**src/rtl/cmp_pkg.sv**
```systemverilog
// Shared types for the serial magnitude comparator.
// State encoding, result encoding and counter sizing.
package cmp_pkg;

  typedef enum logic [1:0] {
    IDLE  = 2'd0,
    SHIFT = 2'd1,
    DONE  = 2'd2
  } state_t;

  // Result bits ordered {less, greater, equal}
  localparam logic [2:0] RES_LT = 3'b100;
  localparam logic [2:0] RES_GT = 3'b010;
  localparam logic [2:0] RES_EQ = 3'b001;

  // Bit counter width, never narrower than one bit
  function automatic int cnt_w(input int w);
    return (w > 1) ? $clog2(w) : 1;
  endfunction

endpackage

```
**src/rtl/serial_magnitude_comparator_if.sv**
```systemverilog
// Operand and result handshakes of the serial comparator.
// master: operand source / result consumer; slave: comparator.
interface serial_magnitude_comparator_if #(
  parameter int WIDTH = 8
);

  logic             in_valid;
  logic             in_ready;
  logic [WIDTH-1:0] a;
  logic [WIDTH-1:0] b;
  logic             out_valid;
  logic             out_ready;
  logic             less;
  logic             greater;
  logic             equal;

  modport master (
    output in_valid,
    output a,
    output b,
    output out_ready,
    input  in_ready,
    input  out_valid,
    input  less,
    input  greater,
    input  equal
  );

  modport slave (
    input  in_valid,
    input  a,
    input  b,
    input  out_ready,
    output in_ready,
    output out_valid,
    output less,
    output greater,
    output equal
  );

endinterface

```
**src/rtl/bit_compare_cell.sv**
```systemverilog
// Gate-level 1-bit magnitude compare cell.
// Ports: x, y in; lt = x<y, gt = x>y, eq = x==y.
module bit_compare_cell (
  input  logic x,
  input  logic y,
  output logic lt,
  output logic gt,
  output logic eq
);

  logic xn;
  logic yn;

  not  u_inv_x (xn, x);
  not  u_inv_y (yn, y);
  and  u_and_lt (lt, xn, y);
  and  u_and_gt (gt, x, yn);
  xnor u_xnor_eq (eq, x, y);

endmodule

```
**src/rtl/serial_magnitude_comparator.sv**
```systemverilog
// Bit-serial MSB-first unsigned magnitude comparator.
// Ports: clk, rst_n, bus (slave: operand in, one-hot result out).
module serial_magnitude_comparator
  import cmp_pkg::*;
#(
  parameter int WIDTH      = 8,
  parameter bit EARLY_EXIT = 1'b1
) (
  input  logic                           clk,
  input  logic                           rst_n,
  serial_magnitude_comparator_if.slave   bus
);

  localparam int CW = cnt_w(WIDTH);
  localparam logic [CW-1:0] CNT_MAX = CW'(WIDTH - 1);

  state_t           state;
  state_t           state_nxt;
  logic [WIDTH-1:0] a_sh;
  logic [WIDTH-1:0] a_nxt;
  logic [WIDTH-1:0] b_sh;
  logic [WIDTH-1:0] b_nxt;
  logic [CW-1:0]    cnt;
  logic [CW-1:0]    cnt_nxt;
  logic             decided;
  logic             dec_nxt;
  logic [1:0]       pend;
  logic [1:0]       pend_nxt;
  logic [2:0]       res_q;
  logic [2:0]       res_nxt;

  logic bl;
  logic bg;
  logic be;

  bit_compare_cell u_cell (
    .x  (a_sh[WIDTH-1]),
    .y  (b_sh[WIDTH-1]),
    .lt (bl),
    .gt (bg),
    .eq (be)
  );

  always_comb begin
    state_nxt = state;
    a_nxt     = a_sh;
    b_nxt     = b_sh;
    cnt_nxt   = cnt;
    dec_nxt   = decided;
    pend_nxt  = pend;
    res_nxt   = res_q;
    unique case (state)
      IDLE: begin
        if (bus.in_valid) begin
          a_nxt     = bus.a;
          b_nxt     = bus.b;
          cnt_nxt   = CNT_MAX;
          dec_nxt   = 1'b0;
          pend_nxt  = 2'b00;
          res_nxt   = 3'b000;
          state_nxt = SHIFT;
        end
      end
      SHIFT: begin
        // Only the first mismatch counts in full-scan mode
        if (!be && !decided) begin
          dec_nxt  = 1'b1;
          pend_nxt = {bl, bg};
        end
        if (EARLY_EXIT && !be) begin
          res_nxt   = {bl, bg, 1'b0};
          state_nxt = DONE;
        end else if (cnt == '0) begin
          res_nxt   = dec_nxt ? {pend_nxt, 1'b0}
                              : RES_EQ;
          state_nxt = DONE;
        end else begin
          a_nxt   = a_sh << 1;
          b_nxt   = b_sh << 1;
          cnt_nxt = cnt - 1'b1;
        end
      end
      DONE: begin
        if (bus.out_ready) begin
          res_nxt   = 3'b000;
          state_nxt = IDLE;
        end
      end
      default: begin
        res_nxt   = 3'b000;
        state_nxt = IDLE;
      end
    endcase
  end

  always_ff @(posedge clk or negedge rst_n) begin
    if (!rst_n) begin
      state   <= IDLE;
      a_sh    <= '0;
      b_sh    <= '0;
      cnt     <= '0;
      decided <= 1'b0;
      pend    <= 2'b00;
      res_q   <= 3'b000;
    end else begin
      state   <= state_nxt;
      a_sh    <= a_nxt;
      b_sh    <= b_nxt;
      cnt     <= cnt_nxt;
      decided <= dec_nxt;
      pend    <= pend_nxt;
      res_q   <= res_nxt;
    end
  end

  assign bus.in_ready  = (state == IDLE);
  assign bus.out_valid = (state == DONE);
  assign bus.less      = res_q[2];
  assign bus.greater   = res_q[1];
  assign bus.equal     = res_q[0];

endmodule

```
**src/flat_wrapper.sv**
```systemverilog
// flat-port wrapper written by rule: the top's interface ports become plain ports
module serial_magnitude_comparator_flat import cmp_pkg::*;
#(
  parameter int WIDTH      = 8,
  parameter bit EARLY_EXIT = 1'b1
)
  (clk, rst_n, bus_in_valid, bus_a, bus_b, bus_out_ready, bus_in_ready, bus_out_valid, bus_less, bus_greater, bus_equal);
  serial_magnitude_comparator_if #(.WIDTH(WIDTH)) bus_i ();
  input  logic clk;
  input  logic rst_n;
  input wire logic [$bits(bus_i.in_valid)-1:0] bus_in_valid;
  input wire logic [$bits(bus_i.a)-1:0] bus_a;
  input wire logic [$bits(bus_i.b)-1:0] bus_b;
  input wire logic [$bits(bus_i.out_ready)-1:0] bus_out_ready;
  output wire logic [$bits(bus_i.in_ready)-1:0] bus_in_ready;
  output wire logic [$bits(bus_i.out_valid)-1:0] bus_out_valid;
  output wire logic [$bits(bus_i.less)-1:0] bus_less;
  output wire logic [$bits(bus_i.greater)-1:0] bus_greater;
  output wire logic [$bits(bus_i.equal)-1:0] bus_equal;
  assign bus_i.in_valid = bus_in_valid;
  assign bus_i.a = bus_a;
  assign bus_i.b = bus_b;
  assign bus_i.out_ready = bus_out_ready;
  assign bus_in_ready = bus_i.in_ready;
  assign bus_out_valid = bus_i.out_valid;
  assign bus_less = bus_i.less;
  assign bus_greater = bus_i.greater;
  assign bus_equal = bus_i.equal;
  serial_magnitude_comparator #(.WIDTH(WIDTH), .EARLY_EXIT(EARLY_EXIT)) u_core (.clk(clk), .rst_n(rst_n), .bus(bus_i));
endmodule
```
**config.mk**
```make
export PLATFORM = ihp-sg13g2
export DESIGN_NAME = serial_magnitude_comparator_flat
export DESIGN_NICKNAME = d
export VERILOG_FILES = /design/src/rtl/cmp_pkg.sv /design/src/rtl/serial_magnitude_comparator_if.sv /design/src/rtl/bit_compare_cell.sv /design/src/rtl/serial_magnitude_comparator.sv /design/src/flat_wrapper.sv
export SDC_FILE = /design/constraint.sdc
export NUM_CORES = 1
export LEC_CHECK = 0
export BUFFER_PORTS_ARGS = -buffer_cell sg13g2_buf_4
export CORE_UTILIZATION = 45
export CTS_CLUSTER_DIAMETER = 30
export DETAILED_ROUTE_END_ITERATION = 10
export GPL_TIMING_DRIVEN = 0
export PLACE_DENSITY = 0.76
export RECOVER_POWER = 25
export SETUP_SLACK_MARGIN = 0.15
export SLEW_MARGIN = 20
export SYNTH_ARGS = -nofsm -noshare
export SYNTH_HDL_FRONTEND = slang
export SYNTH_SLANG_ARGS = --single-unit
```
**constraint.sdc**
```tcl
create_clock -name clk -period 1.5 [get_ports clk]
set_clock_uncertainty 0.05 [all_clocks]
set_input_delay 0.3 -clock clk [delete_from_list [all_inputs] [get_ports clk]]
set_output_delay 0.3 -clock clk [all_outputs]
set_load 0.1 [all_outputs]
```
# --- Word-level counts from Yosys, hierarchy flattened ---
# Index checks and enable logic that the tools add are counted.
totals:
  mem_bits_ro: 0
  register_bits: 27
  ram_bits: 0
  elab_cells: 59
  inputBits: 20
  latchBits: 0
  output_inout_bits: 5
  n_memories: 0
classes:
  reduce_logical: 9
  n_div: 0
  n_bitwise: 5
  eq_ne: 7
  add_sub_neg: 1
  n_lt_le_gt_ge: 0
  n_shift: 0
  n_mux: 30
  mul: 0
ops:
  columns: ["operator", "n"]
  rows:
  - ["2-to-1 mux 8 bit", 6]
  - ["case mux 8 bit (2 select lines)", 2]
  - ["2-to-1 mux 3 bit", 8]
  - ["2-to-1 mux 2 bit", 6]
  - ["case mux 3 bit (3 select lines)", 1]
  - ["!= test 2 bit, second input constant", 3]
  - ["case mux 2 bit (3 select lines)", 1]
  - ["case mux 3 bit (2 select lines)", 1]
  - ["case mux 2 bit (2 select lines)", 1]
  - ["AND reduction 4 bit", 1]
  - ["logical NOT 3 bit", 1]
  - ["2-to-1 mux 1 bit", 3]
  - ["!= test 3 bit, second input constant", 1]
  - ["AND reduction 3 bit", 1]
  - ["subtractor 3 x 1 -> 3 bit, second input constant", 1]
  - ["bitwise AND 1 bit", 2]
  - ["equality test 2 x 1 -> 1 bit, second input constant", 1]
  - ["equality test 2 bit, second input constant", 1]
  - ["logical NOT 1 bit", 2]
  - ["logical NOT 2 bit", 1]
  - ["!= test 2 x 1 -> 1 bit, second input constant", 1]
  - ["NOT 1 bit", 2]
  - ["case mux 1 bit (2 select lines)", 1]
  - ["AND reduction 2 bit", 1]
  - ["3 further kinds", 3]

# --- Longest topological paths before layout ---
# Gate-level depths: netlist of run 1.
logic_depth:
  word_depth: 9
  ltp_mapped: 6
  ltp_nobuf: 4

# --- Modules after synthesis ---
# Synthesis of run 1 repeated with hierarchy kept, for this count alone.
hier_totals:
  hier_cells: 115
  area_unflattened_um2: 2465.7
modules_own_cells:
  columns: ["module", "cells_per_inst", "area_each_um2", "instances", "seq_area_each_um2"]
  rows:
  - ["serial_magnitude_comparator", 112, 2433.1, 1, 1322.7]
  - ["bit_compare_cell", 3, 32.7, 1, 0.0]

# --- Worst setup path before layout of run 1 ---
# No wires, ideal clock.
synth_timing:
  path_kind: "register to register"
  from: "register u_core.state[1]"
  to: "register u_core.state[1]"
  path_stages_with_launch: 4
  period_less_slack_ps: 1294
  arrival_ps: 1115
  setup_slack_ps: 206
  n_path_buf: 0
  t_required_ps: 1321
  setup_ps: 129
  path_cell_list: "dfrbpq_1 nor2b_1 nand2b_1 o21ai_1"
synth_between:
  elab_chain_len: 3
  elab_cells_between_ends: 8
  classes_between: "5 x eq/ne; 1 x mux; 2 x reduce/logical"
synth_lines:
  columns: ["item", "line", "source"]
  rows:
  - ["start, declared", "serial_magnitude_comparator.sv:17", "state_t state;"]
  - ["start signal, assigned", "serial_magnitude_comparator.sv:106", "state <= state_nxt;"]
  - ["equality test 2 bit (*)", null, null]
  - ["named net bus_out_valid", "flat_wrapper.sv:16", "output wire logic [$bits(bus_i.out_valid)-1:0] bus_out_valid;"]
  - ["!= test 2 bit (no source line)", null, null]
  - ["AND reduction 3 bit (no source line)", null, null]
# Mark *: on every way through the listed nets, which the timed path passes. The rest lies on a longest branch.
# A chain may end at the register's enable or synchronous reset.

# --- Final worst setup path of run 1 ---
layout_timing:
  from: "register u_core.state[1]"
  to: "register u_core.b_sh[4]"
layout_between:
  elab_chain_len: 3
  elab_cells_between_ends: 8
  classes_between: "4 x eq/ne; 1 x mux; 3 x reduce/logical"
layout_lines:
  columns: ["item", "line", "source"]
  rows:
  - ["equality test 2 x 1 -> 1 bit or logical NOT 2 bit (tied branches)", "serial_magnitude_comparator.sv:52", "unique case (state)"]
  - ["!= test 2 x 1 -> 1 bit (no source line) (tied with other cells)", null, null]
  - ["AND reduction 4 bit (no source line)", null, null]
  - ["end signal, assigned", "serial_magnitude_comparator.sv:108", "b_sh <= b_nxt;"]
  - ["end, declared", "serial_magnitude_comparator.sv:21", "logic [WIDTH-1:0] b_sh;"]
# Parallel ways exist; a longest one is shown, timed or not.

==> results by group, run 1 <==
Power and ir drop
  • Leak: 164 nW
  • P_int: 0.00219 W
  • Worst vdd ir: 8.47 mV
  • Clk network pwr share: 9.0%
  • Sequential share of power: 50.3%
  • Psw: 0.000914 W
  • Sw Ratio: between 20% and 30%
  • P per Cell Area: 1000 mW/mm²
  • Comb power frac: between 40% and 50%

Logic synthesis
  • Compound-Gate Fraction of Synth Area: roughly a tenth
  • Synth cell types: 26
  • Top cells by area, synth: dfrbpq_1, mux2_1, o21ai_1, a21oi_1, nand3_1
  • Syn nets: 152
  • Largest area contributor in the netlist: dfrbpq_1
  • Post-Synthesis Cells: 132
  • XOR/XNOR share of the synthesized area: 1.13%
  • Post-Syn Area per Cell: 19.5 µm²
  • Top cell type's share of synthesized area: between 50 and 60%
  • Synth Register Bits: 27
  • Mapped cell area: roughly 0.0026 mm²
  • Simple-gate share of the synthesized area: roughly an eighth
  • Most frequent cell after synthesis: mux2_1
  • Multiplexer share of the synthesized area: 19.7%
  • Post-synth top flop: dfrbpq_1
  • Synth top cells by count: mux2_1, dfrbpq_1, o21ai_1
  • Post-synthesis sequential area ratio: 51.3%
  • Largest family of logic cells by synthesized area: multiplexers
  • YS warnings: 1

Timing
  • Fmax: between 700 and 800 MHz
  • Max-fanout violation count: 0
  • RSZ-0062 raised after global routing: false
  • Period utilization: between 80 and 90%
  • TNS Setup: 0 ns
  • Tmin final: 1.27 ns
  • Rel. slew slack: 90.4%
  • Max Slew Vio Count: 0
  • Final setup vio count: 0
  • Final Hold Viols: 0
  • Slew at the pin with the worst max-slew slack: 0.240 ns

Clocking
  • Worst-path clk slew: 0.05 ns
  • Worst-Skew Late Latency: ~0.20 ns
  • # hold bufs at CTS: 0
  • # clock sinks: 27
  • CTS tree: built
  • CTS Root Cell: buf_4
  • CTS buffer count: 5
  • Clock buffer depth: 2
  • Htree depth: 2

Setup path
  • Critical path capture point: u_core.b_sh[4]
  • WP data arrival: 1.30 ns
  • Worst reg-to-reg path cell count: 7
  • Worst r2r dst: u_core.b_sh[4]
  • CP Capture Type: register
  • Critical path origin: u_core.state[1]
  • Crit Path Max Fanout: 8
  • R2R Setup Slk: between 0.2 and 0.25 ns
  • Worst Setup Start Kind: register
  • Worst Path Required: 1.53 ns
  • Reg2reg start: u_core.state[1]
  • Critical path class: reg -> reg

Place
  • Final RePlAce weighted congestion: approximately 0.47
  • IO Port Bufs: 24
  • DPL Wire Length: 3470 µm

Flow run
  • Max Cap Viol: 0

Die
  • Row cnt: 19
  • Area of the die: ~0.012 mm²
  • Initial Util: approximately 48%
  • Die height: 111 µm
  • Core ar.: 0.00541 mm²
  • Num ports: 25
  • Die X: roughly 110 µm
  • Tapcells: 0

Global route
  • First-pass GRT wire length: 7140 µm
  • Vias in the first global route: 1124
  • GRT overflow: 0
  • Initial antenna violation count: 0
  • Pin count of the biggest net entering global routing: 9
  • GRT Overall Usage: 5.27%

Status
  • Status: finished, final reports clean

Cells and area
  • ANT cells: 0
  • Filler cells: roughly 290
  • Final Net Count: 194
  • Area added between synthesis and finish: 19.8%
  • Share of layout cells above drive strength 1: 23.7%
  • Core Util, Final: 57.1%

Route
  • Remaining DRCs: 0
  • Via count: between 1000 and 1500
  • Total Wirelength: around 4400 µm
  • Initial drt markers: 94
  • Routed WL per cell: 25.2 µm
  • Pre-Repair DR Iteration Count: 4
  • Post-DRT Antenna Nets: 0
  • Vias per cell: about 6.3

Min path
  • HP Class: in -> reg
## stage by stage
step	std cells	total power, W	instance area (µm²)	setup WS (ns)	hold slack (ns)
final	173	0.00310	3090	0.228	0.208
after global routing	173	0.00327	3090	0.165	0.197
after CTS	173	0.00310	3090	0.172	0.205
after detailed placement	166	0.00281	3000	-0.0479	0.238
after global placement	156	0.00273	2930	0.229	0.237
after floorplan	132	0.00251	2580	0.206	0.222
## area by class of cell
cell class              instances  area, µm²  area share, %
clock inverters                 1       5.44          0.176
plain buffers                   6       83.5           2.70
inverters                       5       27.2          0.880
repair buffers                 35        426           13.8
flip-flops and latches         27       1330           42.9
clock buffers                   5       72.6           2.35
multi-input cells              94       1150           37.2
## per-layer routing
| metal | wire (µm) | global-route usage, % |
|---|---|---|
| Metal5 | 0 | 0 |
| Metal4 | 96 | 0 |
| Metal3 | 1760 | 7.34 |
| Metal2 | 2500 | 14.7 |
## registers in the layout (all words and copies together) (netlist names)
signal,flops
u_core.decided,1
u_core.res_q,3
u_core.state,2
u_core.b_sh,8
u_core.cnt,3
u_core.a_sh,8
u_core.pend,2
## repair_timing
item	CTS	global route
endpoints found under the hold margin	0	0
setup endpoints to repair	8	11
pin swaps	1	1
setup buffers	1	0
gates resized for setup	1	5
## power groups by stage
stage                     combinational [W]  clock [W]  sequential, W
after CTS                           0.00126   0.000283        0.00155
after global routing                0.00136   0.000316        0.00159
after global placement              0.00117          0        0.00156
after floorplan                    0.000936          0        0.00157
after detailed placement            0.00124          0        0.00157
final                               0.00126   0.000280        0.00156
## cells in the final DEF, fill, tap and decap left out, drive strengths merged
cell type,n
nor2,5
inv,6
nor3,4
o21ai,15
or2,1
or3,2
a21oi,7
nand3,6
nand2b,4
a22oi,4
and3,1
xor2,1
buf,46
and2,1
nand2,8
a21o,2
nand3b,1
mux2,28
dfrbpq,27
xnor2,1
nor2b,3
## critical path: stages, from the launching register on
cell,delay (ns)
dfrbpq_2,0.22
nand2b_1,0.10
buf_4,0.09
nor3_2,0.12
nand2b_2,0.15
buf_8,0.09
buf_2,0.14
mux2_1,0.19
## how the worst min path moves through the flow
stage | startpoint | end | slack, ns | cells after the start
3_5_place_dp | u_core.a_sh[0] | u_core.a_sh[0] | 0.24 | 2
4_1_cts | bus_a[0] | u_core.a_sh[0] | 0.21 | 3
2_1_floorplan | u_core.a_sh[0] | u_core.a_sh[0] | 0.22 | 2
3_3_place_gp | u_core.a_sh[0] | u_core.a_sh[0] | 0.24 | 2
6_report | bus_a[0] | u_core.a_sh[0] | 0.21 | 3
5_1_grt | bus_b[0] | u_core.b_sh[0] | 0.20 | 3
## logic make-up after synthesis
group,after synthesis
AO/OA/AOI/OAI,28
XOR/XNOR,2
buffers and inverters,11
flip-flops,27
multiplexers,28
AND/OR/NAND/NOR,36
Power figures use the tool's default switching activity.
==> inputs of run 2 (changes only) <==
ABC_AREA = 1   (was not set)
PLACE_DENSITY = 0.77   (was 0.76)
clock period = 1.3 ns   (was 1.5 ns; I/O delays follow)
==> results by group, run 2 <==
Route
  • Post-DRT Antenna Nets: 0
  • Pre-Repair DR Iteration Count: 4
  • Vias per cell: 5.51
  • Initial drt markers: 46
  • Total Wirelength: about 4600 µm
  • Routed WL per cell: roughly 21 µm
  • Via count: between 1000 and 1500
  • Remaining DRCs: 0

Cells and area
  • Share of layout cells above drive strength 1: 22.4%
  • Biggest regs: u_core.a_sh x8, u_core.b_sh x8
  • ANT cells: 0
  • Area added between synthesis and finish: 30.1%
  • Filler cells: 301
  • Commonest non-fill, non-tap cells in the layout: nand2_1, o21ai_1, buf_4
  • Final Net Count: roughly 240
  • Commonest non-fill, non-tap cell in the layout: nand2_1

Logic synthesis
  • Post-synth top flop: dfrbpq_1
  • Largest area contributor in the netlist: dfrbpq_1
  • Synth Register Bits: 27
  • Post-synthesis sequential area ratio: 54.5%
  • Most frequent cell after synthesis: nand2_1
  • Top cell type's share of synthesized area: 54.5%
  • Synth cell types: 15
  • Post-Syn Area per Cell: ~14 µm²
  • Top cells by area, synth: dfrbpq_1, nand2_1, o21ai_1, inv_1, nand3_1
  • Post-Synthesis Cells: 169
  • Syn nets: 189
  • Mapped cell area: 0.00243 mm²
  • YS warnings: 1
  • Synth top cells by count: nand2_1, o21ai_1, dfrbpq_1

Clocking
  • Worst-path clk slew: around 0.05 ns
  • CTS tree: built
  • Worst-Skew Late Latency: 0.20 ns
  • Clock buffer depth: 2
  • # clock sinks: 27
  • CTS Root Cell: buf_4
  • CTS buffer count: 5
  • Htree depth: 2

Power and ir drop
  • P per Cell Area: 1190 mW/mm²
  • Leak: 149 nW
  • Worst vdd ir: 13.5 mV

Die
  • Tapcells: 0
  • Area of the die: 0.0118 mm²
  • Initial Util: 46.3%
  • Die X: 108 µm
  • Core ar.: approximately 0.0052 mm²
  • Row cnt: 19
  • Num ports: 25
  • Die height: 108 µm

Timing
  • Slew at the pin with the worst max-slew slack: 0.238 ns
  • Period utilization: about four fifths
  • Max Slew Vio Count: 0
  • RSZ-0062 raised after global routing: true
  • Final WS setup: 0.247 ns
  • Fmax: roughly 950 MHz
  • Max-fanout violation count: 0
  • Final Hold Viols: 0
  • Final hold slack: 0.178 ns
  • Final setup vio count: 0
  • Tmin final: 1.05 ns
  • Rel. slew slack: 90.5%

Setup path
  • Worst Path Required: 1.31 ns
  • CP top delay family: simple AND/OR/NAND/NOR gates
  • CP Cell Sequence: nor2_2 > nand2_1 > nand3_1 > nand2_2 > buf_8 > buf_4 > o21ai_1
  • Worst Setup Start Kind: register
  • Crit-path slowest cell: dfrbpq_2
  • Total buffers and inverters traversed by the critical path: 2
  • Critical path class: reg -> reg
  • CP Capture Type: register
  • WP data arrival: 1.06 ns
  • Crit Path Max Fanout: 8
  • Max incr delay on CP: 0.20 ns

Place
  • DPL Wire Length: 3470 µm
  • IO Port Bufs: 24
  • Final RePlAce weighted congestion: 0.482
  • Pre-CTS WS: -0.0544 ns

Status
  • Status: finished, final reports clean

Global route
  • Pin count of the biggest net entering global routing: 9
  • GRT overflow: 0
  • GRT Overall Usage: 5.53%
  • Vias in the first global route: approximately 1300
  • First-pass GRT wire length: 7430 µm
  • Initial antenna violation count: 0

Min path
  • HP Class: in -> reg

Flow run
  • Max Cap Viol: 0
[run 2: cell count changes in the layout (fill, tap and decap cells not counted), sizes merged, moves of 4 or more]
cell	before	now
mux2	28	0
buf	46	58
a21oi	7	1
inv	6	24
nor3	4	0
nor2	5	9
nand2	8	54
a22oi	4	0
o21ai	15	36
[run 2: cell type report]
type	count	area [µm²]	share of cell area [%]
clock inverter	1	5.44	0.172
multi-input combinational	113	942	29.8
clock buffer	7	87.1	2.76
sequential	27	1330	42.0
inverter	23	132	4.19
timing repair buffer	46	572	18.1
buffer	6	92.5	2.93
[run 2: timing repair]
action,4_1_cts,5_1_grt
pin swaps,3,1
setup buffers,5,6
resized for setup,3,13
setup endpoints to repair,17,16
hold buffers,0,0
[run 2: per-stage QoR]
stage | setup TNS, ns | instance area (µm²) | util, % | power, W | cells
detailed placement | -0.341 | 2920 | 55.7 | 0.00321 | 204
global route | 0 | 3160 | 60.3 | 0.00399 | 223
CTS | 0 | 3050 | 58.3 | 0.00361 | 217
finish | 0 | 3160 | 60.3 | 0.00377 | 223
floorplan | 0 | 2490 | - | 0.00281 | 169
global placement | 0 | 2840 | 54.2 | 0.00311 | 193
[run 2: cell families after synthesis]
family / synth area share (%)
XOR/XNOR: 0.598
AND/OR/NAND/NOR: 23.6
AO/OA/AOI/OAI: 13.8
buffers and inverters: 7.47
flip-flops: 54.5
[run 2: routing by layer]
metal / global-route usage, % / wire [µm]
Metal2: 13.4 / 2470
Metal3: 9.23 / 2040
Metal4: 0 / 83
Metal5: 0 / 1
[run 2: where the power goes]
group,switching (W),total [W],internal (W)
registers,0.000101,0.00175,0.00165
logic,0.000999,0.00167,0.000673
clock network,0.000181,0.000343,0.000162
total,0.00128,0.00377,0.00248
[run 2: worst paths after layout]
path                            startpoint               to  slack [ns]  depth (start not counted)
min in group asynchronous            rst_n  u_core.state[0]        0.59                          3
max                          u_core.cnt[0]   u_core.b_sh[4]        0.25                          7
max reg2reg                  u_core.cnt[0]   u_core.b_sh[4]        0.25                          7
min reg2reg                u_core.res_q[0]  u_core.res_q[0]        0.25                          2
min                               bus_a[0]   u_core.a_sh[0]        0.18                          3
max in group asynchronous            rst_n   u_core.a_sh[0]        0.49                          3
[run 2: tightest hold or removal path, cell delays in order]
cell	delay, ns
buf_4	0.06
nand2_1	0.04
o21ai_1	0.04
==> inputs of run 3 (changes only) <==
clock period = 1.1 ns   (was 1.3 ns; I/O delays follow)
==> results by group, run 3 (synthesized netlist as in run 2, its figures left out) <==
Die
  • Num ports: 25
  • Die X: 108 µm
  • Area of the die: between 0.01 and 0.015 mm²
  • Core ar.: 0.00524 mm²
  • Row cnt: 19
  • Initial Util: between 40% and 50%
  • Die height: between 100 and 150 µm
  • Tapcells: 0

Route
  • Pre-Repair DR Iteration Count: 4
  • Total Wirelength: between 5000 and 6000 µm
  • Post-DRT Antenna Nets: 0
  • Routed WL per cell: roughly 22 µm
  • Remaining DRCs: 0
  • Via count: 1320
  • Initial drt markers: 57
  • Vias per cell: 5.62

Setup path
  • Worst reg-to-reg path cell count: 8
  • Worst Setup Start Kind: register
  • Critical path class: reg -> reg
  • Crit Path Max Fanout: 2
  • Reg2reg start: u_core.b_sh[7]
  • WP data arrival: between 1 and 1.5 ns
  • CP Capture Type: register
  • Worst Path Required: 1.13 ns
  • Worst r2r dst: u_core.cnt[2]
  • R2R Setup Slk: -0.01 ns

Timing
  • Slew at the pin with the worst max-slew slack: 0.250 ns
  • Fmax: 899 MHz
  • TNS Setup: -0.0118 ns
  • Tmin final: 1.11 ns
  • Final hold slack: 0.128 ns
  • Final setup vio count: 1
  • RSZ-0062 raised after global routing: true
  • Final Hold Viols: 0
  • Period utilization: 101%
  • Final WS setup: -0.0118 ns
  • Max Slew Vio Count: 0
  • Rel. slew slack: 90.0%
  • Max-fanout violation count: 0

Min path
  • WHS Path Cells: 3
  • HP Class: in -> reg
  • Hold Crit Endpoint: u_core.b_sh[0]
  • Hold path start: bus_b[0]

Status
  • Failing checks: negative setup slack
  • Status: finished, violations left

Power and ir drop
  • Worst vdd ir: 14.9 mV
  • Leak: 138 nW
  • P per Cell Area: 1460 mW/mm²
  • Final Power: 0.00511 W

Clocking
  • # hold bufs at CTS: 0
  • # clock sinks: 27
  • Clock buffer depth: 2
  • Worst-Skew Late Latency: 0.20 ns
  • Htree depth: 2
  • CTS buffer count: 5
  • Worst-path clk slew: 0.05 ns
  • CTS tree: built
  • CTS Root Cell: buf_4

Cells and area
  • Area added between synthesis and finish: 44.6%
  • Commonest non-fill, non-tap cell in the layout: o21ai_1
  • Finished Cell Area: ~0.0035 mm²
  • ANT cells: 0
  • Commonest non-fill, non-tap cells in the layout: o21ai_1, nand2_1, buf_4
  • Biggest regs: u_core.a_sh x8, u_core.b_sh x8
  • Final Net Count: about 250
  • Share of layout cells above drive strength 1: between 30% and 40%

Global route
  • Pin count of the biggest net entering global routing: 9
  • Vias in the first global route: 1314
  • GRT overflow: 0
  • GRT Overall Usage: 6.11%
  • Initial antenna violation count: 0
  • First-pass GRT wire length: 8010 µm

Place
  • IO Port Bufs: 24
  • Final RePlAce weighted congestion: 0.496
  • Post-DP Area: 0.00292 mm²
  • DPL Wire Length: 3560 µm

Flow run
  • Max Cap Viol: 0
-- run 3: cell types whose count changed in the layout (fill, tap and decap cells not counted), sizes merged --
cell	before	now
buf	58	70
-- run 3: worst max-delay path: stages, from the launching register on --
cell	delay, ns
dfrbpq_2	0.20
xnor2_1	0.14
nand3_1	0.16
buf_1	0.10
buf_1	0.06
buf_2	0.09
buf_8	0.08
nor2b_2	0.05
o21ai_1	0.06
-- run 3: power breakdown --
part	switching, W	internal, W
clock	0.000219	0.000191
combinational	0.00137	0.00125
sequential	0.000124	0.00196
total	0.00171	0.00340
-- run 3: how the worst max path moves through the flow --
stage               startpoint               to  slack (ns)  depth (start not counted)
2_1_floorplan  u_core.state[0]   u_core.b_sh[2]        -0.1                          6
3_3_place_gp   u_core.state[1]   u_core.a_sh[3]       -0.04                          8
3_5_place_dp    u_core.b_sh[7]   u_core.b_sh[2]       -0.24                          7
4_1_cts        u_core.state[1]  u_core.res_q[0]        0.04                         10
5_1_grt         u_core.b_sh[7]    u_core.cnt[2]       -0.07                          8
6_report        u_core.b_sh[7]    u_core.cnt[2]       -0.01                          8
-- run 3: timing repair --
item                       CTS  global route
resized for setup           37            20
pin swaps                   11             9
setup endpoints to repair   25            28
setup buffers               19             4
-- run 3: stage by stage --
stage | worst slack [ns] | utilization [%] | std cells
after floorplan | -0.0956 | - | 169
after global placement | -0.0419 | 54.2 | 193
after detailed placement | -0.244 | 55.7 | 204
after CTS | 0.0391 | 63.9 | 231
after global routing | -0.0740 | 67.0 | 235
final | -0.0118 | 67.0 | 235
-- run 3: layout make-up --
| cell class | instances | area (µm²) |
|---|---|---|
| plain buffers | 6 | 96.2 |
| clock buffers | 7 | 87.1 |
| clock inverters | 1 | 5.44 |
| fillers | 262 | 1730 |
| inverters | 23 | 136 |
| multi-input cells | 113 | 1010 |
| flip-flops and latches | 27 | 1330 |
| repair buffers | 58 | 849 |
-- run 3: metal layers --
metal	vias to the layer above	wire, µm	global-route usage (%)
Metal5	-	0	0
Metal4	0	168	0
Metal3	34	2190	9.20
Metal2	605	2840	16.2
Metal1	681	-	-
